**src/rtl/i2c_csr_sequencer.sv**
```systemverilog
// i2c_csr_sequencer: turns one client command into the complete I2C controller CSR access sequence.
// Latency: 6 init writes after reset; per command 1+len TFR_CMD writes, STATUS polls, ISR read, RX pops or 3-write clean.
// Backpressure: cmd_ready only in IDLE after init; response held on rsp_valid until rsp_ready.
// Ports: clk/reset_n; cmd_* command in; rsp_* status/read data out; csr_* master port to the controller CSR slave.
// Optional feature: define I2C_SEQ_RETRY_EN to re-issue NACKed transfers up to RETRIES extra times.
module i2c_csr_sequencer #(
    parameter int MAX_BYTES    = 4,
    parameter int SCL_LOW_CNT  = 250,
    parameter int SCL_HIGH_CNT = 250,
    parameter int SDA_HOLD_CNT = 30,
    parameter int TIMEOUT_CYC  = 200000,
    parameter int RETRIES      = 2
) (
    input  logic                           clk,
    input  logic                           reset_n,
    input  logic                           cmd_valid,
    output logic                           cmd_ready,
    input  logic                           cmd_rnw,
    input  logic [6:0]                     cmd_taddr,
    input  logic [$clog2(MAX_BYTES+1)-1:0] cmd_len,
    input  logic [8*MAX_BYTES-1:0]         cmd_wdata,
    output logic                           rsp_valid,
    input  logic                           rsp_ready,
    output logic [1:0]                     rsp_status,
    output logic [8*MAX_BYTES-1:0]         rsp_rdata,
    output logic [3:0]                     csr_address,
    output logic                           csr_read,
    output logic                           csr_write,
    output logic [31:0]                    csr_writedata,
    input  logic [31:0]                    csr_readdata
);
    localparam int L  = $clog2(MAX_BYTES+1);
    localparam int IW = (L > 3) ? L : 3;
    localparam int TW = $clog2(TIMEOUT_CYC+1);
    localparam int RW = $clog2(RETRIES+2);
`ifdef I2C_SEQ_RETRY_EN
    localparam bit RETRY_EN = 1'b1;
`else
    localparam bit RETRY_EN = 1'b0;
`endif

    localparam logic [3:0] A_TFR = 4'h0, A_RX = 4'h1, A_CTRL = 4'h2, A_ISR = 4'h4;
    localparam logic [3:0] A_STAT = 4'h5, A_SCLL = 4'h8, A_SCLH = 4'h9, A_SDAH = 4'hA;
    localparam logic [1:0] ST_OK = 2'd0, ST_NACK = 2'd1, ST_ARB = 2'd2, ST_TMO = 2'd3;

    typedef enum logic [3:0] {
        S_INIT, S_IDLE, S_ADDR, S_DATA, S_POLL, S_POLL_CAP, S_CHK, S_CHK_CAP,
        S_RX, S_RX_CAP, S_CLEAN, S_RESP
    } state_t;

    state_t                 state, state_n;
    logic [IW-1:0]          idx, idx_n;
    logic [1:0]             st, st_n;
    logic                   live;           // low for the first cycle after reset so outputs stay 0 in reset
    logic                   accept, retry_inc, last;
    logic                   rnw_q;
    logic [6:0]             taddr_q;
    logic [L-1:0]           len_q;
    logic [8*MAX_BYTES-1:0] wdata_q, rdata_q;
    logic [TW-1:0]          tcnt;
    logic [RW-1:0]          retry_cnt;
    logic                   unused_rd;

    assign unused_rd  = ^csr_readdata[31:8];
    assign last       = (idx + IW'(1)) == IW'(len_q);
    assign rsp_status = st;
    assign rsp_rdata  = rdata_q;

    always_ff @(posedge clk or negedge reset_n) begin
        if (!reset_n) begin
            state <= S_INIT;
            idx   <= '0;
            st    <= ST_OK;
            live  <= 1'b0;
        end else begin
            state <= state_n;
            idx   <= idx_n;
            st    <= st_n;
            live  <= 1'b1;
        end
    end

    always_ff @(posedge clk or negedge reset_n) begin
        if (!reset_n) begin
            rnw_q     <= 1'b0;
            taddr_q   <= '0;
            len_q     <= '0;
            wdata_q   <= '0;
            rdata_q   <= '0;
            tcnt      <= '0;
            retry_cnt <= '0;
        end else begin
            if (accept) begin
                rnw_q     <= cmd_rnw;
                taddr_q   <= cmd_taddr;
                len_q     <= (cmd_len > L'(MAX_BYTES)) ? L'(MAX_BYTES) : cmd_len;
                wdata_q   <= cmd_wdata;
                rdata_q   <= '0;
                retry_cnt <= '0;
            end else if (retry_inc) begin
                retry_cnt <= retry_cnt + RW'(1);
            end
            if (state == S_RX_CAP)
                rdata_q[8*idx +: 8] <= csr_readdata[7:0];
            // Timeout counter runs only while polling and restarts on every POLL entry.
            if (state == S_POLL || state == S_POLL_CAP)
                tcnt <= tcnt + TW'(1);
            else
                tcnt <= '0;
        end
    end

    always_comb begin
        state_n       = state;
        idx_n         = idx;
        st_n          = st;
        accept        = 1'b0;
        retry_inc     = 1'b0;
        cmd_ready     = 1'b0;
        rsp_valid     = 1'b0;
        csr_address   = 4'h0;
        csr_read      = 1'b0;
        csr_write     = 1'b0;
        csr_writedata = 32'h0;
        case (state)
            S_INIT: begin
                if (live) begin
                    csr_write = 1'b1;
                    case (idx)
                        3'd0:    begin csr_address = A_CTRL; csr_writedata = 32'h0; end
                        3'd1:    begin csr_address = A_SCLL; csr_writedata = 32'(SCL_LOW_CNT); end
                        3'd2:    begin csr_address = A_SCLH; csr_writedata = 32'(SCL_HIGH_CNT); end
                        3'd3:    begin csr_address = A_SDAH; csr_writedata = 32'(SDA_HOLD_CNT); end
                        3'd4:    begin csr_address = A_ISR;  csr_writedata = 32'h1F; end
                        default: begin csr_address = A_CTRL; csr_writedata = 32'h1; end
                    endcase
                    if (idx == IW'(5)) begin
                        state_n = S_IDLE;
                        idx_n   = '0;
                    end else begin
                        idx_n = idx + IW'(1);
                    end
                end
            end
            S_IDLE: begin
                cmd_ready = 1'b1;
                if (cmd_valid) begin
                    accept  = 1'b1;
                    st_n    = ST_OK;
                    state_n = S_ADDR;
                end
            end
            S_ADDR: begin
                csr_write     = 1'b1;
                csr_address   = A_TFR;
                csr_writedata = {22'd0, 1'b1, (len_q == '0), taddr_q, rnw_q};
                idx_n         = '0;
                state_n       = (len_q == '0) ? S_POLL : S_DATA;
            end
            S_DATA: begin
                csr_write     = 1'b1;
                csr_address   = A_TFR;
                csr_writedata = {23'd0, last, rnw_q ? 8'h00 : wdata_q[8*idx +: 8]};
                if (last) begin
                    idx_n   = '0;
                    state_n = S_POLL;
                end else begin
                    idx_n = idx + IW'(1);
                end
            end
            S_POLL: begin
                csr_read    = 1'b1;
                csr_address = A_STAT;
                state_n     = S_POLL_CAP;
            end
            S_POLL_CAP: begin
                if (!csr_readdata[0]) begin
                    state_n = S_CHK;
                end else if (tcnt >= TW'(TIMEOUT_CYC - 1)) begin
                    st_n    = ST_TMO;
                    idx_n   = '0;
                    state_n = S_CLEAN;
                end else begin
                    state_n = S_POLL;
                end
            end
            S_CHK: begin
                csr_read    = 1'b1;
                csr_address = A_ISR;
                state_n     = S_CHK_CAP;
            end
            S_CHK_CAP: begin
                idx_n = '0;
                // Arbitration loss outranks NACK when both flags are set.
                if (csr_readdata[3]) begin
                    st_n    = ST_ARB;
                    state_n = S_CLEAN;
                end else if (csr_readdata[2]) begin
                    st_n    = ST_NACK;
                    state_n = S_CLEAN;
                end else begin
                    st_n    = ST_OK;
                    state_n = (rnw_q && len_q != '0) ? S_RX : S_RESP;
                end
            end
            S_RX: begin
                csr_read    = 1'b1;
                csr_address = A_RX;
                state_n     = S_RX_CAP;
            end
            S_RX_CAP: begin
                if (last) begin
                    idx_n   = '0;
                    state_n = S_RESP;
                end else begin
                    idx_n   = idx + IW'(1);
                    state_n = S_RX;
                end
            end
            S_CLEAN: begin
                // ISR clear, then a disable/enable pulse that flushes the controller FIFOs.
                csr_write   = 1'b1;
                csr_address = (idx == '0) ? A_ISR : A_CTRL;
                case (idx)
                    3'd0:    csr_writedata = 32'h1F;
                    3'd1:    csr_writedata = 32'h0;
                    default: csr_writedata = 32'h1;
                endcase
                if (idx == IW'(2)) begin
                    idx_n = '0;
                    if (RETRY_EN && st == ST_NACK && retry_cnt < RW'(RETRIES)) begin
                        retry_inc = 1'b1;
                        state_n   = S_ADDR;
                    end else begin
                        state_n = S_RESP;
                    end
                end else begin
                    idx_n = idx + IW'(1);
                end
            end
            S_RESP: begin
                rsp_valid = 1'b1;
                if (rsp_ready)
                    state_n = S_IDLE;
            end
            default: state_n = S_INIT;
        endcase
    end
endmodule

```
**config.mk**
```make
export PLATFORM = asap7
export DESIGN_NAME = i2c_csr_sequencer
export DESIGN_NICKNAME = d
export VERILOG_FILES = /design/src/rtl/i2c_csr_sequencer.sv
export SDC_FILE = /design/constraint.sdc
export NUM_CORES = 1
export LEC_CHECK = 0
export BUFFER_PORTS_ARGS = -buffer_cell BUFx2_ASAP7_75t_R
export CORE_AREA = 1 1 15.7 15.9
export CORNER = WC
export CTS_BUF_LIST = BUFx8_ASAP7_75t_R
export DETAILED_ROUTE_END_ITERATION = 6
export DIE_AREA = 0 0 16.7 16.9
export PLACE_DENSITY_LB_ADDON = 0.15
export RECOVER_POWER = 50
export SLEW_MARGIN = 20
export SYNTH_ARGS = -nofsm -noshare
export SYNTH_HDL_FRONTEND = slang
export SYNTH_SLANG_ARGS = --single-unit
```
**constraint.sdc**
```tcl
# times in ps, capacitances in fF
create_clock -name clk -period 1475 [get_ports clk]
set_input_delay 73.75 -clock clk [delete_from_list [all_inputs] [get_ports clk]]
set_output_delay 73.75 -clock clk [all_outputs]
set_load 3 [all_outputs]
```
## Word-level counts from Yosys, hierarchy flattened

Cells that the tools add are included.

- Bits in registers: 103
- Bits in latches: 0
- RAM bits: 0
- Bits in read-only memories: 0
- Input port bits: 79
- Word-level logic and storage cells: 107
- Memories: 0

- Add/sub/neg operators: 3
- $mul: 0
- Div/mod/pow operators: 0
- Magnitude comparators: 2
- Equal/unequal tests: 25
- Shifts and indexed selects: 3
- Mux-type cells: 48
- Bitwise logic cells: 0
- Reduce and logical (&&, ||, !) cells: 16

Operators with widths:

| kind | count |
|---|---|
| $mux W32 | 2 |
| $pmux W4 S12 | 1 |
| $pmux W10 S4 | 1 |
| $mux W4 | 9 |
| $neg A6 Y34 | 1 |
| $shift A8 B34 Y32 const A | 1 |
| $shiftx A8 B34 Y32 | 1 |
| $bwmux W32 | 1 |
| $pmux W8 S4 | 1 |
| $shiftx A32 B7 Y8 | 1 |
| $mux W3 | 9 |
| $pmux W4 S5 | 1 |
| $add A18 B1 Y18 const B | 1 |
| $ge A18 B18 Y1 const B | 1 |
| $mux W18 | 1 |
| $eq A4 B3 Y1 const B | 4 |
| $eq A4 B4 Y1 const B | 4 |
| $mux W2 | 8 |
| $mux W8 | 2 |
| $pmux W4 S4 | 1 |
| $pmux W3 S5 | 1 |
| $ne A2 B2 Y1 const B | 7 |
| $pmux W5 S2 | 1 |
| $eq A4 B2 Y1 const B | 2 |
| 21 further kinds | 35 |

## Longest topological paths before layout

Gate-level depths: netlist (run 1).

- Depth in word-level cells: 6
- Gate-level depth with buffers: 9

## Worst setup path after synthesis (run 1)

No wires, ideal clock.

- Path kind: reg-to-reg
- Start point: reg tcnt[1]
- End point: reg tcnt[17]
- Setup time: 33.9 ps
- Arrival: 526.4 ps
- Required time: 1,441.1 ps
- Path slack: 914.7 ps
- Stages on the path, launching flop included: 7
- Cells stage by stage: DFFASRHQNx1 > OR5x1 > OR5x1 > OR4x1 > OR4x1 > XOR2x2 > AND2x2

- Cells in the longest elaborated chain, start to end: 2

Ends and longest elaborated chain:

| what | line | source |
|---|---|---|
| from (decl) | 60 | `logic [TW-1:0] tcnt;` |
| from (signal assigned) | 107 | `tcnt <= tcnt + TW'(1);` |
| $add A18 B1 Y18 | 107 |  |
| $mux W18 | 106 | `if (state == S_POLL \|\| state == S_POLL_CAP)` |

No other way between the ends.
A chain may end at the register's enable or synchronous reset.

## Worst setup path in the final report (run 1)

- Start point: reg state[3]
- End point: out csr_writedata[1]

- Cells in the longest elaborated chain, start to end: 2
- Elaborated cells on any way between the ends: 5
- Those cells by class: 3 x eq/ne; 1 x mux; 1 x reduce/logical

Ends and longest elaborated chain:

| what | line | source |
|---|---|---|
| from (decl) | 51 | `state_t state, state_n;` |
| from (signal assigned) | 76 | `state <= state_n;` |
| $eq A4 B4 Y1 (tied with other cells) | 125 | `case (state)` |
| $pmux W10 S4 * | 125 |  |
| to (decl) | 29 | `output logic [31:0] csr_writedata,` |

Mark *: on every way between the ends. The rest lies on a longest branch, timed or not.

==> results.py, run 1 <==
metrics = {
    "logic_synthesis": {
        "ys_seq_elements": 103,
        "yosysSeqAreaShare_pct": 46.36,
        "yosysUniqueCellTypes": 33,
        "synthFlopType": "DFFASRHQNx1",
        "avgSynthCellArea_sq_um": 0.1329,
        "postSynthCellCount": 634,
        "synthArstFlopShare_pct": 100.0,
        "syn-cell-area_sq_um": 84.23,
        "yosys_warnings": 1,
    },
    "clocking": {
        "cts_tree": "built",
        "cts_setup_buffers": 0,
        "tritoncts.num_buffers": 9,
        "clk_pin_slew_ps": 29,
        "htree_levels": 3,
        "cts.path.max_buffers": 2,
        "cts_hold_buf": 0,
        "clk_latency_ps": 81,
        "cts_sinks": 103,
        "cts_resized": 0,
        "clockRootBuffer": "BUFx8",
    },
    "power_and_ir_drop": {
        "p_sw_mw": 0.1263,
        "vdd_drop_max_mv": 0.9135,
        "clockPowerShare_pct": 14.1,
        "power_frac_comb_pct": 51.5,
        "internal-power_mw": 0.1851,
        "power_density_nw_per_um2": 3136,
        "pwr-share-seq_pct": 34.4,
        "sw_frac_of_total_pct": 40.43,
        "p_leak_nw": 997.9,
    },
    "worst_setup_path": {
        "startpoint_type": "flip-flop",
        "startpoint": "state[3]$_DFFE_PN0P_",
        "rr_startpoint": "idx[1]$_DFFE_PN0P_",
        "cp_max_fo": 15,
        "crit_path_end_kind": "output port",
        "worstPathRequired_ps": 1401,
        "worstPathArrival_ps": 643,
        "crit_type": "reg2out",
    },
    "finish": {
        "fill_cells": 1203,
        "drive_above_1_share_pct": 26.77,
        "nNetsFinal": 892,
        "mostFrequentLayoutCell": "BUFx2",
        "final_util_pct": 46.67,
        "syn_to_final_growth_pct": 18.23,
        "fin_area_sq_um": 99.58,
        "antenna_cells": 0,
        "instances_no_fill": 926,
        "mostFrequentLayoutCells": "BUFx2 (110), TIEHIx1 (104), DFFASRHQNx1 (103)",
    },
    "outcome": {
        "status": "complete, no violations",
    },
    "global_route": {
        "overflow": 0,
        "grt_pass1_vias": 5598,
        "grt_use_total_pct": 7.922,
        "grt_max_degree": 94,
        "grt_pass1_wl_um": 2901,
    },
    "floorplanning": {
        "core_area_sq_um": 213.4,
        "start_util_pct": 39.48,
        "ios": 153,
        "die_h_um": 16.90,
        "die_area_sq_um": 282.2,
        "rows": 54,
        "die_x_um": 16.70,
    },
    "routing": {
        "drt_iter0_drc": 94,
        "wl_um": 1849,
        "dr.pass1.iters": 4,
        "route.m3.wl_um": 834,
        "wirelength_m2_um": 790,
        "wire_per_inst_um": 1.997,
        "ant_nets": 0,
        "m4_length_um": 164,
        "vias_per_cell": 6.602,
        "vias": 6113,
        "drcViolationCount": 0,
    },
    "timing": {
        "hold_viol_final": 0,
        "slew_headroom_pct": 11.64,
        "setup_viol": 0,
        "finalMaxSlewViolations": 0,
        "tightest_slew_ps": 282.7,
        "rsz0062_at_grt": "no",
        "period_share_pct": 48.60,
        "fmax_mhz": 1395,
        "fin_crit_ps": 716.8,
        "tns_ps": 0,
        "finalClockSkew_ps": 5.643,
    },
    "place": {
        "dpl_cell_area_sq_um": 95.62,
        "place_hpwl_um": 1322,
        "placedCellCount": 903,
        "gp_congestion": 0.5282,
        "io_buffer_count": 106,
    },
    "run": {
        "maxCapViolations": 0,
    },
    "hold_path": {
        "hold_class": "in2async",
    },
}
-- final timing paths --
path	end	slack (ps)	cells after the start
min reg2reg	rsp_status[1]$_DFFE_PN0P_	103	2
max reg2reg	idx[2]$_DFFE_PN0P_	837	6
max	csr_writedata[1]	758	7
max in group asynchronous	tcnt[12]$_DFF_PN0_	999	5
min in group clk	wdata_q[9]$_DFFE_PN0P_	19	2
min	tcnt[15]$_DFF_PN0_	10	2
-- sequential cells by signal (all words and copies together), names as in the netlist --
register,count
tcnt,18
len_q,3
idx,3
rnw_q,1
live,1
state,4
wdata_q,32
rsp_rdata,32
rsp_status,2
taddr_q,7
-- metrics by stage --
step	total power [mW]	setup slack (ps)	hold slack (ps)
global placement	0.2655	849.8	100.5
finish	0.3123	758.2	10.00
floorplan	0.2434	914.7	45.50
detailed placement	0.2667	848.9	102.4
global route	0.3256	734.5	5.278
CTS	0.3110	758.9	16.75
-- final cells by class --
type / instances / area [sq um] / share of cell area, %
sequential: 103 / 39.05 / 39.21
tie: 126 / 5.511 / 5.534
clock buffer: 9 / 1.575 / 1.581
multi-input combinational: 368 / 35.94 / 36.09
inverter: 89 / 3.907 / 3.924
tap: 108 / 3.149 / 3.163
timing repair buffer: 116 / 9.258 / 9.297
clock inverter: 7 / 1.196 / 1.201
-- power by group through the flow --
stage	clock, mW	sequential, mW	combinational [mW]
floorplan	0	0.0983	0.145
global placement	0	0.108	0.157
detailed placement	0	0.109	0.158
CTS	0.0449	0.107	0.159
global route	0.0471	0.109	0.169
finish	0.0440	0.107	0.161
-- synthesized netlist by cell type, types with 12 or more instances --
| master | n | area [sq um] |
|---|---|---|
| AND2x2 | 38 | 3.324 |
| NAND2x1 | 23 | 2.012 |
| OAI21x1 | 15 | 1.750 |
| INVx1 | 88 | 3.849 |
| AO221x1 | 12 | 1.750 |
| OA211x2 | 13 | 1.516 |
| AO21x1 | 90 | 7.873 |
| AND3x1 | 31 | 2.712 |
| AO32x1 | 12 | 1.400 |
| OR3x1 | 42 | 3.674 |
| OR2x2 | 13 | 1.137 |
| BUFx2 | 72 | 5.249 |
| NOR2x1 | 33 | 2.887 |
| DFFASRHQNx1 | 103 | 39.05 |
-- layer usage --
| layer | part of all wire, % | vias up | GRT usage, % |
|---|---|---|---|
| M1 | - | 2323 | - |
| M6 | 0 | 0 | 0 |
| M2 | 43 | 3395 | 19.54 |
| M5 | 3.2 | 0 | 2.358 |
| M3 | 45 | 330 | 14.76 |
| M4 | 8.9 | 65 | 2.304 |
| M7 | 0 | - | 0 |
-- critical path, cell delays in order (launching register included) --
cell         delay [ps]
DFFASRHQNx1         166
NAND2x1              91
NOR2x1               55
AND2x2               55
OA211x2              60
OR2x2                44
AO221x1              50
BUFx2                39
-- logic make-up (layout without fill, tap and decap cells) --
logic type | Yosys count | in the layout | share of synthesized area, %
AO/OA/AOI/OAI | 159 | 159 | 19.65
XOR/XNOR | 10 | 10 | 1.904
buffers and inverters | 161 | 221 | 10.87
flip-flops | 103 | 103 | 46.36
other | 2 | 126 | 0.1039
AND/OR/NAND/NOR | 199 | 199 | 21.12
(Power assumes the default switching activity.)
==> run 2, diff against run 1 <==
==> constraint.sdc (replaced) <==
# times in ps, capacitances in fF
create_clock -name clk -period 660 [get_ports clk]
set_input_delay 33 -clock clk [delete_from_list [all_inputs] [get_ports clk]]
set_output_delay 33 -clock clk [all_outputs]
set_load 3 [all_outputs]
==> run 2 against run 1 <==
The run now ends with slew limit unresolved. Core utilization increased by 1.0 points. Global-route usage about the same. Clock skew increased by 1.3 ps. Final area increased by 2.2%. Non-clock buffer count increased by 40. Die area unchanged. Critical path depth unchanged. Cell count increased by 4.3%. Setup slack got worse by 720 ps. Sequential cell count unchanged. Critical path type unchanged. Largest power group unchanged. Count of clock-buffer cells in the layout unchanged. Register-to-register slack got worse by 770 ps.
==> results.py, run 2 (synthesis results as in run 1) <==
metrics = {
    "outcome": {
        "status": "finished, violations left",
        "failed_checks": "slew limit",
    },
    "finish": {
        "syn_to_final_growth_pct": 20.84,
        "mostFrequentLayoutCell": "BUFx2",
        "mostFrequentLayoutCells": "BUFx2 (154), TIEHIx1 (104), DFFASRHQNx1 (103)",
        "drive_above_1_share_pct": 30.19,
        "nNetsFinal": 932,
        "fill_cells": 1141,
        "layout.area.seq_sq_um": 39.05,
        "antenna_cells": 0,
        "multi_input_area_sq_um": 35.94,
    },
    "place": {
        "place_hpwl_um": 1362,
        "io_buffer_count": 106,
        "gp_congestion": 0.5278,
    },
    "clocking": {
        "clk_pin_slew_ps": 32,
        "cts_hold_buf": 34,
        "clk_latency_ps": 81,
        "cts_sinks": 103,
        "cts_tree": "built",
        "clockRootBuffer": "BUFx8",
        "cts_setup_buffers": 0,
        "cts_resized": 0,
        "tritoncts.num_buffers": 9,
        "htree_levels": 3,
        "cts.path.max_buffers": 2,
    },
    "timing": {
        "rsz0062_at_grt": "no",
        "hold_viol_final": 0,
        "finalMaxSlewViolations": 106,
        "tightest_slew_ps": 374.7,
        "tns_ps": 0,
        "fmax_mhz": 1621,
        "fin_crit_ps": 616.9,
        "period_share_pct": 93.47,
        "finalClockSkew_ps": 6.934,
        "slew_headroom_pct": -17.08,
        "setup_viol": 0,
    },
    "power_and_ir_drop": {
        "vdd_drop_max_mv": 2.093,
        "power_density_nw_per_um2": 6851,
        "p_leak_nw": 999.2,
        "finalPower_mw": 0.6973,
    },
    "routing": {
        "wirelength_m2_um": 771,
        "ant_nets": 0,
        "vias": 6282,
        "drt_iter0_drc": 196,
        "wire_per_inst_um": 1.913,
        "drcViolationCount": 0,
        "dr.pass1.iters": 4,
        "vias_per_cell": 6.503,
        "m4_length_um": 172,
        "route.m3.wl_um": 851,
        "wl_um": 1848,
    },
    "global_route": {
        "grt_use_total_pct": 7.874,
        "overflow": 0,
        "grt_pass1_vias": 5807,
        "grt_max_degree": 56,
        "grt_pass1_wl_um": 2916,
    },
    "worst_setup_path": {
        "worst_path_max_delay_cell": "DFFASRHQNx1",
        "critPathTopFamily": "simple AND/OR/NAND/NOR gates",
        "crit_type": "reg2out",
        "crit_path_end_kind": "output port",
        "slowest_delay_ps": 131,
        "cp_max_fo": 6,
        "rr_worst_depth": 6,
        "worstPathArrival_ps": 584,
        "path_cells": "NAND2x1 -> NOR2x1 -> AND2x2 -> OA211x2 -> OR2x2 -> AO221x1 -> BUFx2",
        "startpoint_type": "flip-flop",
        "rr_startpoint": "tcnt[1]$_DFF_PN0_",
        "r2r_slack_ps": 69,
        "worstPathRequired_ps": 627,
        "cp_num_buf_inv": 1,
        "r2r-end": "tcnt[17]$_DFF_PN0_",
    },
    "floorplanning": {
        "core_area_sq_um": 213.4,
        "start_util_pct": 39.48,
        "die_x_um": 16.70,
        "die_h_um": 16.90,
        "die_area_sq_um": 282.2,
        "ios": 153,
        "rows": 54,
    },
    "hold_path": {
        "worstHoldStart": "cmd_len[0]",
        "hold_class": "in2reg",
        "hold_depth": 3,
        "hold_path_end": "len_q[0]$_DFFE_PN0P_",
    },
    "run": {
        "maxCapViolations": 0,
    },
}
run 2: changes by cell type in the layout (fill, tap and decap cells not counted), sizes merged:
cell and change:
BUF +40
run 2: how the worst max path moves through the flow:
stage	start	end	slack (ps)	depth (start not counted)
2_1_floorplan	tcnt[1]$_DFF_PN0_	tcnt[17]$_DFF_PN0_	100	6
3_3_place_gp	tcnt[1]$_DFF_PN0_	tcnt[17]$_DFF_PN0_	84	6
3_5_place_dp	tcnt[1]$_DFF_PN0_	tcnt[17]$_DFF_PN0_	75	6
4_1_cts	state[3]$_DFFE_PN0P_	csr_writedata[3]	45	7
5_1_grt	state[3]$_DFFE_PN0P_	csr_writedata[1]	26	7
6_report	state[3]$_DFFE_PN0P_	csr_writedata[3]	43	7
run 2: area by class of cell:
class,instances,area share (%)
inverters,89,3.839
well taps,108,3.094
clock buffers,9,1.547
repair buffers,156,11.26
tie cells,126,5.415
flip-flops and latches,103,38.36
multi-input cells,368,35.31
clock inverters,7,1.175
run 2: stage by stage:
| stage | std cells | cell area, sq um | setup WS (ps) | util (%) | hold WS (ps) |
|---|---|---|---|---|---|
| after detailed placement | 912 | 96.32 | 74.87 | 45.14 | 69.42 |
| after global routing | 966 | 101.8 | 25.78 | 47.70 | 0.1641 |
| final | 966 | 101.8 | 43.10 | 47.70 | 2.957 |
| after global placement | 912 | 96.32 | 83.53 | 45.14 | 69.12 |
| after floorplan | 758 | 89.65 | 99.71 | - | 4.752 |
| after CTS | 962 | 101.6 | 44.85 | 47.60 | 0.3578 |
run 2: layer usage:
metal	vias up	GRT usage [%]	share of wire, %
M1	2403	-	-
M2	3419	19.57	42
M3	395	14.73	46
M4	65	2.194	9.3
M5	0	2.198	2.9
M6	0	0	0
M7	-	0	0
run 2: tightest hold or removal path, cell delays in order:
cell and delay [ps]:
BUFx2 23, AND3x1 25, AO21x1 27
run 2: power by group:
group | total (mW) | switching, mW | internal [mW]
combinational | 0.370 | 0.190 | 0.179
sequential | 0.229 | 0.0374 | 0.191
clock | 0.0986 | 0.0560 | 0.0425
==> run 3, diff against run 2 <==
--- a/config.mk
+++ b/config.mk
@@ -6,11 +6,11 @@
 export NUM_CORES = 1
 export LEC_CHECK = 0
 export BUFFER_PORTS_ARGS = -buffer_cell BUFx2_ASAP7_75t_R
-export CORE_AREA = 1 1 15.7 15.9
+export CORE_AREA = 1 1 14.8 15
 export CORNER = WC
 export CTS_BUF_LIST = BUFx8_ASAP7_75t_R
 export DETAILED_ROUTE_END_ITERATION = 6
-export DIE_AREA = 0 0 16.7 16.9
+export DIE_AREA = 0 0 15.8 16
 export PLACE_DENSITY_LB_ADDON = 0.15
 export RECOVER_POWER = 50
 export SLEW_MARGIN = 20
==> run 3 against run 2 <==
The flow still finishes with violations (slew limit). Via count grew 1.1%. Count of clock-buffer cells in the layout stayed put. Critical path depth did not move. Sequential power barely moved. Fmax shrank 2.4%. Die area down 10%. Clock power is 8.9% lower. First-iteration DRC count fell by 18%. Hold slack gained 2.5 ps. Largest cell class unchanged. Largest power group unchanged.
==> results.py, run 3 (synthesis results as in run 1) <==
metrics = {
    "floorplanning": {
        "die_area_sq_um": 252.8,
        "ios": 153,
        "start_util_pct": 44.42,
        "die_x_um": 15.80,
        "rows": 51,
        "die_h_um": 16,
        "core_area_sq_um": 189.6,
    },
    "clocking": {
        "clk_latency_ps": 79,
        "tritoncts.num_buffers": 9,
        "cts_sinks": 103,
        "cts_tree": "built",
        "clk_pin_slew_ps": 29,
        "cts.path.max_buffers": 2,
        "clockRootBuffer": "BUFx8",
        "htree_levels": 3,
        "cts_resized": 0,
    },
    "power_and_ir_drop": {
        "power_density_nw_per_um2": 6820,
        "vdd_drop_max_mv": 1.725,
        "p_leak_nw": 998.9,
    },
    "global_route": {
        "grt_use_total_pct": 8.881,
        "grt_pass1_wl_um": 2951,
        "grt_max_degree": 64,
        "overflow": 0,
        "grt_pass1_vias": 5939,
    },
    "timing": {
        "slew_headroom_pct": -32.33,
        "tns_ps": 0,
        "fin_ws_ps": 28.19,
        "setup_viol": 0,
        "fmax_mhz": 1583,
        "hold_viol_final": 0,
        "fin_crit_ps": 631.8,
        "tightest_slew_ps": 423.4,
        "finalMaxSlewViolations": 64,
        "period_share_pct": 95.73,
        "rsz0062_at_grt": "no",
        "finalClockSkew_ps": 5.399,
    },
    "finish": {
        "antenna_cells": 0,
        "syn_to_final_growth_pct": 20.18,
        "final_util_pct": 53.39,
        "mostFrequentLayoutCells": "BUFx2 (156), TIEHIx1 (104), DFFASRHQNx1 (103)",
        "fin_area_sq_um": 101.2,
        "drive_above_1_share_pct": 30.03,
        "nNetsFinal": 934,
        "mostFrequentLayoutCell": "BUFx2",
    },
    "place": {
        "pre_cts_slack_ps": 80.19,
        "io_buffer_count": 106,
        "place_hpwl_um": 1353,
        "dpl_cell_area_sq_um": 96.51,
        "gp_congestion": 0.5623,
    },
    "worst_setup_path": {
        "worstPathArrival_ps": 599,
        "crit_path_end_kind": "output port",
        "worstPathRequired_ps": 627,
        "startpoint_type": "flip-flop",
        "rr_worst_depth": 6,
        "cp_max_fo": 10,
        "crit_type": "reg2out",
    },
    "routing": {
        "wire_per_inst_um": 1.904,
        "wl_um": 1830,
        "vias": 6351,
        "dr.pass1.iters": 4,
        "wirelength_m2_um": 667,
        "vias_per_cell": 6.609,
        "m4_length_um": 172,
        "drcViolationCount": 0,
        "ant_nets": 0,
        "drt_iter0_drc": 160,
        "route.m3.wl_um": 916,
    },
    "hold_path": {
        "hold_depth": 3,
        "hold_class": "in2reg",
    },
    "outcome": {
        "status": "finished, violations left",
        "failed_checks": "slew limit",
    },
    "run": {
        "maxCapViolations": 0,
    },
}
## run 3: cell types whose count changed in the layout (fill, tap and decap cells not counted), sizes merged
cell	change
CKINVDC	-1
BUF	+2
## run 3: path summary, 6_finish.rpt
path	startpoint	slack (ps)	end
min in group asynchronous	reset_n	52	rsp_rdata[2]$_DFF_PN0_
max reg2reg	tcnt[1]$_DFF_PN0_	72	tcnt[17]$_DFF_PN0_
max	state[3]$_DFFE_PN0P_	28	csr_writedata[1]
min	cmd_taddr[5]	5	taddr_q[5]$_DFFE_PN0P_
min reg2reg	rsp_rdata[18]$_DFF_PN0_	99	rsp_rdata[18]$_DFF_PN0_
max in group asynchronous	reset_n	316	tcnt[9]$_DFF_PN0_
## run 3: report_power, final
group	switching [mW]	internal (mW)	leakage, nW
registers	0.0388	0.192	217
clock network	0.0501	0.0396	36.5
logic	0.189	0.181	745
## run 3: metal layers
layer	vias to the layer above	track usage (%)	share of wire (%)
M7	-	0	0
M6	0	0	0
M5	2	2.989	4.0
M4	77	2.231	9.4
M3	405	17.98	50
M2	3461	20.24	36
M1	2406	-	-
## run 3: stage by stage
stage / hold WS (ps) / instances / power (mW)
after floorplan: 4.752 / 758 / 0.5430
after global placement: 69.30 / 911 / 0.5955
after detailed placement: 69.67 / 911 / 0.5994
after CTS: 3.329 / 961 / 0.6916
after global routing: 1.114 / 961 / 0.7187
final: 5.471 / 961 / 0.6904
## run 3: critical path, cell delays in order (launching register included)
cell,delay [ps]
DFFASRHQNx1,146
NAND2x1,78
NOR2x1,52
AND2x2,53
OA211x2,60
OR2x2,43
AO221x1,48
BUFx2,38
## run 3: what timing repair did
| action | CTS | global route |
|---|---|---|
| setup endpoints to repair | 0 | 0 |
| endpoints found under the hold margin | 55 | 0 |
| hold buffers | 35 | 0 |
| setup buffers | 0 | 0 |
## run 3: area by class of cell
type	instances	area (sq um)
clock buffers	9	1.575
multi-input cells	368	35.94
inverters	89	3.907
flip-flops and latches	103	39.05
fillers	1050	88.38
clock inverters	6	0.6707
well taps	102	2.974
repair buffers	158	11.61
tie cells	126	5.511
